### src/rtl/fft_pkg.sv
// Shared FFT definitions: default widths, complex sample type and the
// state encoding used by the butterfly output serialiser.
package fft_pkg;

    localparam int BFLY_OUT_WIDTH = 11;
    localparam int FFT_LANES      = 16;

    typedef struct packed {
        logic signed [BFLY_OUT_WIDTH-1:0] re;
        logic signed [BFLY_OUT_WIDTH-1:0] im;
    } cplx_t;

    typedef enum logic [1:0] {
        IDLE  = 2'd0,
        FILL  = 2'd1,
        DRAIN = 2'd2
    } bfly_ser_state_t;

endpackage

### src/rtl/bfly_half_buf.sv
// HALF x NUM complex storage holding the difference beats of one half-block.
// Synchronous write of a whole NUM-lane beat, combinational read of one beat.
module bfly_half_buf
    import fft_pkg::*;
#(
    parameter int WIDTH = BFLY_OUT_WIDTH,
    parameter int NUM   = FFT_LANES,
    parameter int HALF  = 8,
    parameter int AW    = (HALF > 1) ? $clog2(HALF) : 1
) (
    input  logic                    clk,
    input  logic                    we,
    input  logic [AW-1:0]           waddr,
    input  logic signed [WIDTH-1:0] wdata_re [NUM],
    input  logic signed [WIDTH-1:0] wdata_im [NUM],
    input  logic [AW-1:0]           raddr,
    output logic signed [WIDTH-1:0] rdata_re [NUM],
    output logic signed [WIDTH-1:0] rdata_im [NUM]
);

    logic signed [WIDTH-1:0] mem_re_r [HALF][NUM];
    logic signed [WIDTH-1:0] mem_im_r [HALF][NUM];

    // Store one full beat into the addressed slot; contents need no reset.
    always_ff @(posedge clk) begin
        if (we) begin
            for (int l = 0; l < NUM; l++) begin
                mem_re_r[waddr][l] <= wdata_re[l];
                mem_im_r[waddr][l] <= wdata_im[l];
            end
        end
    end

    // Present the addressed slot on the read port.
    always_comb begin
        for (int l = 0; l < NUM; l++) begin
            rdata_re[l] = mem_re_r[raddr][l];
            rdata_im[l] = mem_im_r[raddr][l];
        end
    end

endmodule

### src/rtl/bfly_dual_to_stream.sv
// Serialises the dual (sum/difference) butterfly output burst into one
// NUM-lane stream: HALF sum beats pass straight through while the difference
// beats are buffered, then the buffered beats are drained back to back.
module bfly_dual_to_stream
    import fft_pkg::*;
#(
    parameter int WIDTH = BFLY_OUT_WIDTH,
    parameter int NUM   = FFT_LANES,
    parameter int HALF  = 8
) (
    input  logic                    clk,
    input  logic                    rst,
    input  logic                    valid_in,
    input  logic signed [WIDTH-1:0] din1_re [NUM],
    input  logic signed [WIDTH-1:0] din1_im [NUM],
    input  logic signed [WIDTH-1:0] din2_re [NUM],
    input  logic signed [WIDTH-1:0] din2_im [NUM],
    output logic signed [WIDTH-1:0] dout_re [NUM],
    output logic signed [WIDTH-1:0] dout_im [NUM],
    output logic                    valid_out,
    output logic                    sof_out,
    output logic                    eof_out,
    output logic                    overflow
);

    localparam int AW = (HALF > 1) ? $clog2(HALF) : 1;
    localparam logic [AW-1:0] LAST_IDX = AW'(HALF - 1);

    bfly_ser_state_t         state_r, state_s;
    logic [AW-1:0]           wr_cnt_r, wr_cnt_s;
    logic [AW-1:0]           rd_cnt_r, rd_cnt_s;
    logic                    valid_r, valid_s;
    logic                    sof_r, sof_s;
    logic                    eof_r, eof_s;
    logic                    ovf_r, ovf_s;
    logic signed [WIDTH-1:0] dout_re_r [NUM];
    logic signed [WIDTH-1:0] dout_im_r [NUM];
    logic signed [WIDTH-1:0] dout_re_s [NUM];
    logic signed [WIDTH-1:0] dout_im_s [NUM];
    logic                    we_s;
    logic [AW-1:0]           waddr_s;
    logic signed [WIDTH-1:0] buf_re_s [NUM];
    logic signed [WIDTH-1:0] buf_im_s [NUM];

    bfly_half_buf #(
        .WIDTH (WIDTH),
        .NUM   (NUM),
        .HALF  (HALF),
        .AW    (AW)
    ) u_half_buf (
        .clk      (clk),
        .we       (we_s),
        .waddr    (waddr_s),
        .wdata_re (din2_re),
        .wdata_im (din2_im),
        .raddr    (rd_cnt_r),
        .rdata_re (buf_re_s),
        .rdata_im (buf_im_s)
    );

    // Next-state, counter, buffer-write and next-output decode.
    always_comb begin
        state_s  = state_r;
        wr_cnt_s = wr_cnt_r;
        rd_cnt_s = rd_cnt_r;
        valid_s  = 1'b0;
        sof_s    = 1'b0;
        eof_s    = 1'b0;
        ovf_s    = ovf_r;
        we_s     = 1'b0;
        waddr_s  = wr_cnt_r;
        for (int l = 0; l < NUM; l++) begin
            dout_re_s[l] = dout_re_r[l];
            dout_im_s[l] = dout_im_r[l];
        end

        case (state_r)
            IDLE: begin
                if (valid_in) begin
                    for (int l = 0; l < NUM; l++) begin
                        dout_re_s[l] = din1_re[l];
                        dout_im_s[l] = din1_im[l];
                    end
                    valid_s  = 1'b1;
                    sof_s    = 1'b1;
                    we_s     = 1'b1;
                    waddr_s  = {AW{1'b0}};
                    rd_cnt_s = {AW{1'b0}};
                    if (HALF == 1) begin
                        wr_cnt_s = {AW{1'b0}};
                        state_s  = DRAIN;
                    end else begin
                        wr_cnt_s = AW'(1);
                        state_s  = FILL;
                    end
                end else begin
                    state_s = IDLE;
                end
            end
            FILL: begin
                if (valid_in) begin
                    for (int l = 0; l < NUM; l++) begin
                        dout_re_s[l] = din1_re[l];
                        dout_im_s[l] = din1_im[l];
                    end
                    valid_s = 1'b1;
                    we_s    = 1'b1;
                    if (wr_cnt_r == LAST_IDX) begin
                        wr_cnt_s = {AW{1'b0}};
                        rd_cnt_s = {AW{1'b0}};
                        state_s  = DRAIN;
                    end else begin
                        wr_cnt_s = wr_cnt_r + AW'(1);
                    end
                end else begin
                    state_s = FILL;
                end
            end
            DRAIN: begin
                for (int l = 0; l < NUM; l++) begin
                    dout_re_s[l] = buf_re_s[l];
                    dout_im_s[l] = buf_im_s[l];
                end
                valid_s = 1'b1;
                // No room to accept input while draining: drop and flag it.
                if (valid_in) begin
                    ovf_s = 1'b1;
                end else begin
                    ovf_s = ovf_r;
                end
                if (rd_cnt_r == LAST_IDX) begin
                    eof_s    = 1'b1;
                    rd_cnt_s = {AW{1'b0}};
                    state_s  = IDLE;
                end else begin
                    rd_cnt_s = rd_cnt_r + AW'(1);
                end
            end
            default: begin
                state_s  = IDLE;
                wr_cnt_s = {AW{1'b0}};
                rd_cnt_s = {AW{1'b0}};
            end
        endcase
    end

    // State, counters and registered outputs; reset discards any partial frame.
    always_ff @(posedge clk or posedge rst) begin
        if (rst) begin
            state_r  <= IDLE;
            wr_cnt_r <= {AW{1'b0}};
            rd_cnt_r <= {AW{1'b0}};
            valid_r  <= 1'b0;
            sof_r    <= 1'b0;
            eof_r    <= 1'b0;
            ovf_r    <= 1'b0;
            for (int l = 0; l < NUM; l++) begin
                dout_re_r[l] <= {WIDTH{1'b0}};
                dout_im_r[l] <= {WIDTH{1'b0}};
            end
        end else begin
            state_r  <= state_s;
            wr_cnt_r <= wr_cnt_s;
            rd_cnt_r <= rd_cnt_s;
            valid_r  <= valid_s;
            sof_r    <= sof_s;
            eof_r    <= eof_s;
            ovf_r    <= ovf_s;
            for (int l = 0; l < NUM; l++) begin
                dout_re_r[l] <= dout_re_s[l];
                dout_im_r[l] <= dout_im_s[l];
            end
        end
    end

    assign dout_re   = dout_re_r;
    assign dout_im   = dout_im_r;
    assign valid_out = valid_r;
    assign sof_out   = sof_r;
    assign eof_out   = eof_r;
    assign overflow  = ovf_r;

endmodule

### config.mk
export PLATFORM = ihp-sg13g2
export DESIGN_NAME = bfly_dual_to_stream
export DESIGN_NICKNAME = d
export VERILOG_FILES = /design/src/rtl/fft_pkg.sv /design/src/rtl/bfly_half_buf.sv /design/src/rtl/bfly_dual_to_stream.sv
export SDC_FILE = /design/constraint.sdc
export NUM_CORES = 2
export LEC_CHECK = 0
export ABC_AREA = 1
export CORE_MARGIN = 18
export CORE_UTILIZATION = 65
export DETAILED_ROUTE_END_ITERATION = 6
export DONT_BUFFER_PORTS = 1
export GPL_TIMING_DRIVEN = 0
export PLACE_DENSITY = 0.86
export SLEW_MARGIN = 20
export SYNTH_ARGS = -nofsm -noshare
export SYNTH_HDL_FRONTEND = slang
export SYNTH_SLANG_ARGS = --single-unit
### constraint.sdc
create_clock -name clk -period 11.2 [get_ports clk]
set_clock_uncertainty 0.05 [all_clocks]
set_input_delay 1.12 -clock clk [delete_from_list [all_inputs] [get_ports clk]]
set_output_delay 1.12 -clock clk [all_outputs]
set_load 0.03 [all_outputs]
# Yosys cells after proc, flatten, opt, wreduce, memory -nomap -nowiden
# Memory sizes are Yosys's and may differ from the RTL's.
# Index checks and enable logic that the tools add are counted.
dict set report word_totals {
  ff_bits 364
  latchBits 0
  ram_bits 2816
  mem_bits_ro 0
  input_bits 707
  output_inout_bits 356
  word_cells 90
  memories 2
}
# name depth width read_ports rd_ports_with_merged_regs wr line_no
set memory_table {}
lappend memory_table {u_half_buf.mem_im_r 8 176 1 0 1 bfly_half_buf.sv:22} ;# logic signed [WIDTH-1:0] mem_im_r [HALF][NUM];
lappend memory_table {u_half_buf.mem_re_r 8 176 1 0 1 bfly_half_buf.sv:21} ;# logic signed [WIDTH-1:0] mem_re_r [HALF][NUM];
dict set report classes {
  add_sub_neg 2
  n_mul 0
  div_mod_pow 0
  n_lt_le_gt_ge 0
  eq_ne 10
  shifts 0
  mux 28
  n_bitwise 1
  reduce_logical 8
}
# operator count
set op_table {}
lappend op_table {{176-bit one-hot mux with 2 select lines} 2}
lappend op_table {{176-bit two-way mux} 2}
lappend op_table {{3-bit two-way mux} 9}
lappend op_table {{3-bit one-hot mux with 3 select lines} 2}
lappend op_table {{1-bit two-way mux} 8}
lappend op_table {{2-bit != test, second input constant} 4}
lappend op_table {{3-bit by 1-bit adder with 3-bit output, second input constant} 2}
lappend op_table {{3-bit equality test, second input constant} 2}
lappend op_table {{2-bit two-way mux} 3}
lappend op_table {{2-bit one-hot mux with 3 select lines} 1}
lappend op_table {{2-bit AND reduction} 3}
lappend op_table {{3-bit AND reduction} 2}
lappend op_table {{3-bit != test, second input constant} 1}
lappend op_table {{2-bit by 1-bit equality test with 1-bit output, second input constant} 1}
lappend op_table {{2-bit equality test, second input constant} 1}
lappend op_table {{2-bit logical NOT} 1}
lappend op_table {{2-bit by 1-bit != test with 1-bit output, second input constant} 1}
lappend op_table {{1-bit one-hot mux with 2 select lines} 1}
lappend op_table {{2-bit nonzero test} 1}
lappend op_table {{2-bit OR reduction} 1}
lappend op_table {{1-bit inverter} 1}

# Logic depth before layout (Yosys ltp)
dict set report logic_depth {
  depth_word 5
  mapped_depth 12
  ltp_nobuf 8
}

# Hierarchy
# Synthesis repeated with hierarchy kept, for this count alone.
dict set report unflattened {
  hier_cells 20135
  hier_area_um2 307067.2
}
# module n_inst cells_per_inst area_per_inst_um2 seq_area_each_um2
set by_module_without_submodules {}
lappend by_module_without_submodules {bfly_half_buf 1 18148 273020.0 137952.5}
lappend by_module_without_submodules {bfly_dual_to_stream 1 1987 34047.2 17831.9}

# Worst setup path after synthesis
# Ideal clock, no wire load.
dict set report synth_path {
  path_kind {input-to-reg}
  from {in valid_in}
  to {mem u_half_buf.mem_im_r[3][0] in the netlist's numbering}
  setup_time_ns 0.127
  t_arrival_ns 1.929
  required_ns 11.023
  slack_ns 9.093
  stages 9
  path_buffers 5
  path_cell_list {nand2_2 buf_4 nor3_2 nand2_2 buf_4 buf_8 buf_16 buf_16 o21ai_1}
}
dict set report synth_via {
  elab_chain_len 4
  word_cells_on_any_way 6
  classes_between {mux: 6}
}
# item line_no
set synth_rtl {}
lappend synth_rtl {{start, declared} bfly_dual_to_stream.sv:13} ;# input logic valid_in,
lappend synth_rtl {{1-bit two-way mux} {bfly_dual_to_stream.sv:79, bfly_dual_to_stream.sv:101}}
lappend synth_rtl {{1-bit two-way mux} -}
lappend synth_rtl {{1-bit two-way mux} bfly_half_buf.sv:26} ;# if (we) begin
lappend synth_rtl {{1-bit two-way mux (not written as such)} bfly_half_buf.sv:29} ;# mem_im_r[waddr][l] <= wdata_im[l];
lappend synth_rtl {{end, declared} bfly_half_buf.sv:22}
# Parallel ways exist; a longest one is shown, timed or not.

==> flow_metrics.env <==
export IMPL_die_h_um=695
export IMPL_cts_tree="built"
export IMPL_cp_common_cell="buf_1"
export IMPL_drv_cap=0
export IMPL_leakage_nw=8460
export IMPL_fin_hold_ws_ns=0.233
export IMPL_num_vias=149000
export IMPL_overflow=0
export IMPL_area_growth_pct=18.9
export IMPL_routedWlPerCell_um=42.2
export IMPL_path_class="primary input to async pin"
export IMPL_route_detailed_drc=0
export IMPL_cts_sinks=3180
export IMPL_cts_path_max_buffers=4
export IMPL_critPathTopFamily="buffers and inverters"
export IMPL_cts_resized=0
export IMPL_die_area_um2=482000
export IMPL_nets=22800
export IMPL_cts_hold_buf=0
export IMPL_worstPathBufferInverterCount=7
export IMPL_slew_headroom_pct=56.9
export IMPL_rows=173
export IMPL_pre_cts_ws_ns=7.53
export IMPL_synth_area_top_cells="dfrbpq_1 (55%), nand2_1 (11%), o21ai_1 (10%), nand3_1 (5.5%), nand2b_1 (2.7%)"
export IMPL_pwr_density_cell_nw_per_um2=138
export IMPL_crit_required_ns=11.46
export IMPL_ant_nets=0
export IMPL_synthDistinctLibCells=22
export IMPL_gr_usage_all_layers_pct=23.8
export IMPL_vdd_ir_drop_max_v=0.00542
export IMPL_start_util_pct=65.5
export IMPL_synth_top_cell_area_share_pct=55.3
export IMPL_cts_root_buffer="buf_16"
export IMPL_status="complete, but fails checks"
export IMPL_cp_cell_sequence="inv_1, buf_1, buf_1, buf_1, buf_1, buf_1, buf_1"
export IMPL_drv_fanout=5
export IMPL_syn_avg_cell_area_um2=16.1
export IMPL_cts_made_buffers=479
export IMPL_drive_gt1_share_pct=7.87
export IMPL_grt_first_pass_wirelength_mm=1270
export IMPL_hp_class="flop to flop"
export IMPL_setup_viol=0
export IMPL_cp_end_kind="async pin"
export IMPL_cpPeakStageDelay_ns=0.51
export IMPL_postCtsSetupBuffers=0
export IMPL_io_buffers=0
export IMPL_drt_first_pass_iters=6
export IMPL_yosys_warnings=1
export IMPL_final_cells=22100
export IMPL_synth_top_cells_by_count="nand2_1 (4373), dfrbpq_1 (3180), o21ai_1 (3174)"
export IMPL_synthFlopType="dfrbpq_1"
export IMPL_vias_per_cell=6.71
export IMPL_fin_ws_ns=8.07
export IMPL_seq_area_frac_synth_pct=55.3
export IMPL_clk_pin_slew_worst_paths_ns=0.02
export IMPL_rsz0062_at_grt="false"
export IMPL_gp_congestion=0.559
export IMPL_antenna_found_initial=38
export IMPL_worst_slew_pin_slew_ns=1.08
export IMPL_grt_pass1_vias=137000
export IMPL_path_max_fanout=8
export IMPL_postSynthCellCount=17500
export IMPL_timing_final_crit_share_pct=27.9
export IMPL_well_tap_count=0
export IMPL_cp_slowest_cell="buf_1"
export IMPL_drt_iter0_markers=16600
export IMPL_min_period_ns=3.13
export IMPL_fmax_mhz=320
export IMPL_drv_slew=0
export IMPL_finalSetupTns_ns=0
export IMPL_coreArea_um2=430000
export IMPL_yosysTopAreaCell="dfrbpq_1"
export IMPL_wirelength_mm=935
export IMPL_place_hpwl_mm=729
export IMPL_clock_latency_ns=0.50
export IMPL_violations="max-fanout violations"
export IMPL_synth_ff_latch_count=3180
export IMPL_cp_start_kind="primary input"
export IMPL_die_width_um=695
export IMPL_syn_cell_area_um2=282000
export IMPL_h_tree_depth=6
export IMPL_arrival_ns=3.39
export IMPL_post_place_cells=21600
export IMPL_yosysMostFrequentCell="nand2_1"
export IMPL_grt_max_degree=17
export IMPL_ios=1063
export IMPL_hold_violations=0
[state kept, by name (all words and copies together) (netlist names)]
signal / count
u_half_buf.mem_im_r: 1408
sof_out: 1
dout_re: 176
state_r: 2
rd_cnt_r: 3
eof_out: 1
u_half_buf.mem_re_r: 1408
dout_im: 176
valid_out: 1
wr_cnt_r: 3
overflow: 1
[layout by cell type (no fill, tap or decap), types with 3 or more instances in the layout]
cell / instances
nor3_1: 45
buf_4: 317
dfrbpq_1: 3180
tiehi: 2816
nand2b_1: 845
a21oi_1: 671
buf_2: 528
nand2_2: 9
buf_8: 275
nand2_1: 4373
buf_1: 1408
inv_1: 861
antennanp: 24
nand3_1: 1724
nor2b_1: 494
inv_2: 3
o21ai_1: 3174
nor2_1: 780
buf_16: 604
[metal layers]
metal	share of wire (%)	GRT usage (%)	vias to the layer above	wire [um]
Metal1	-	-	66100	-
Metal5	2.2	1.37	-	20100
Metal4	14	6.69	912	136000
Metal2	39	49.7	69200	363000
Metal3	45	39.0	12300	416000
[worst min-delay path, cell delays in order (launching register included)]
cell	delay, ns
dfrbpq_1	0.17
nand2_1	0.04
o21ai_1	0.04
[path summary, 6_finish.rpt]
path | end | depth (start not counted) | slack [ns] | startpoint
worst min register to register | u_half_buf.mem_im_r[2][27]$_DFFE_PP_ | 2 | 0.23 | u_half_buf.mem_im_r[2][27]$_DFFE_PP_
worst max register to register | dout_re[72]$_DFFE_PP0P_ | 12 | 8.16 | rd_cnt_r[0]$_DFFE_PP0P_
worst min-delay path | u_half_buf.mem_im_r[2][27]$_DFFE_PP_ | 2 | 0.23 | u_half_buf.mem_im_r[2][27]$_DFFE_PP_
max in group clk | dout_re[72]$_DFFE_PP0P_ | 12 | 8.16 | rd_cnt_r[0]$_DFFE_PP0P_
min in group asynchronous | dout_re[6]$_DFFE_PP0P_ | 3 | 1.54 | rst
worst max-delay path | dout_im[128]$_DFFE_PP0P_ | 7 | 8.07 | rst
[logic make-up after synthesis]
family	synth area share, %
AND/OR/NAND/NOR	23.3
AO/OA/AOI/OAI	12.4
flip-flops	55.3
buffers and inverters	9.06
other	0.00257
[power by group]
part | total [W] | internal [W] | switching [W]
registers | 0.0240 | 0.0220 | 0.00200
clock network | 0.0104 | 0.00676 | 0.00360
logic | 0.0119 | 0.00431 | 0.00755
total | 0.0463 | 0.0331 | 0.0132
[area by class of cell]
class	instances	area, um2
antenna	24	131
tie	2816	20400
clock inverter	1	10.9
clock buffer	521	23600
inverter	865	4730
sequential	3180	156000
fill	17000	95100
timing repair buffer	1246	9040
buffer	1365	20800
multi-input combinational	12100	101000
[metrics by stage]
| stage | area [um2] | power [W] | util (%) |
|---|---|---|---|
| finish | 335000 | 0.0463 | 77.9 |
| global route | 335000 | 0.0474 | 77.9 |
| CTS | 335000 | 0.0455 | 77.8 |
| detailed placement | 311000 | 0.0351 | 72.3 |
| global placement | 302000 | 0.0338 | 70.3 |
| floorplan | 302000 | 0.0306 | - |
Note: power is estimated with default switching activity, not from simulation.
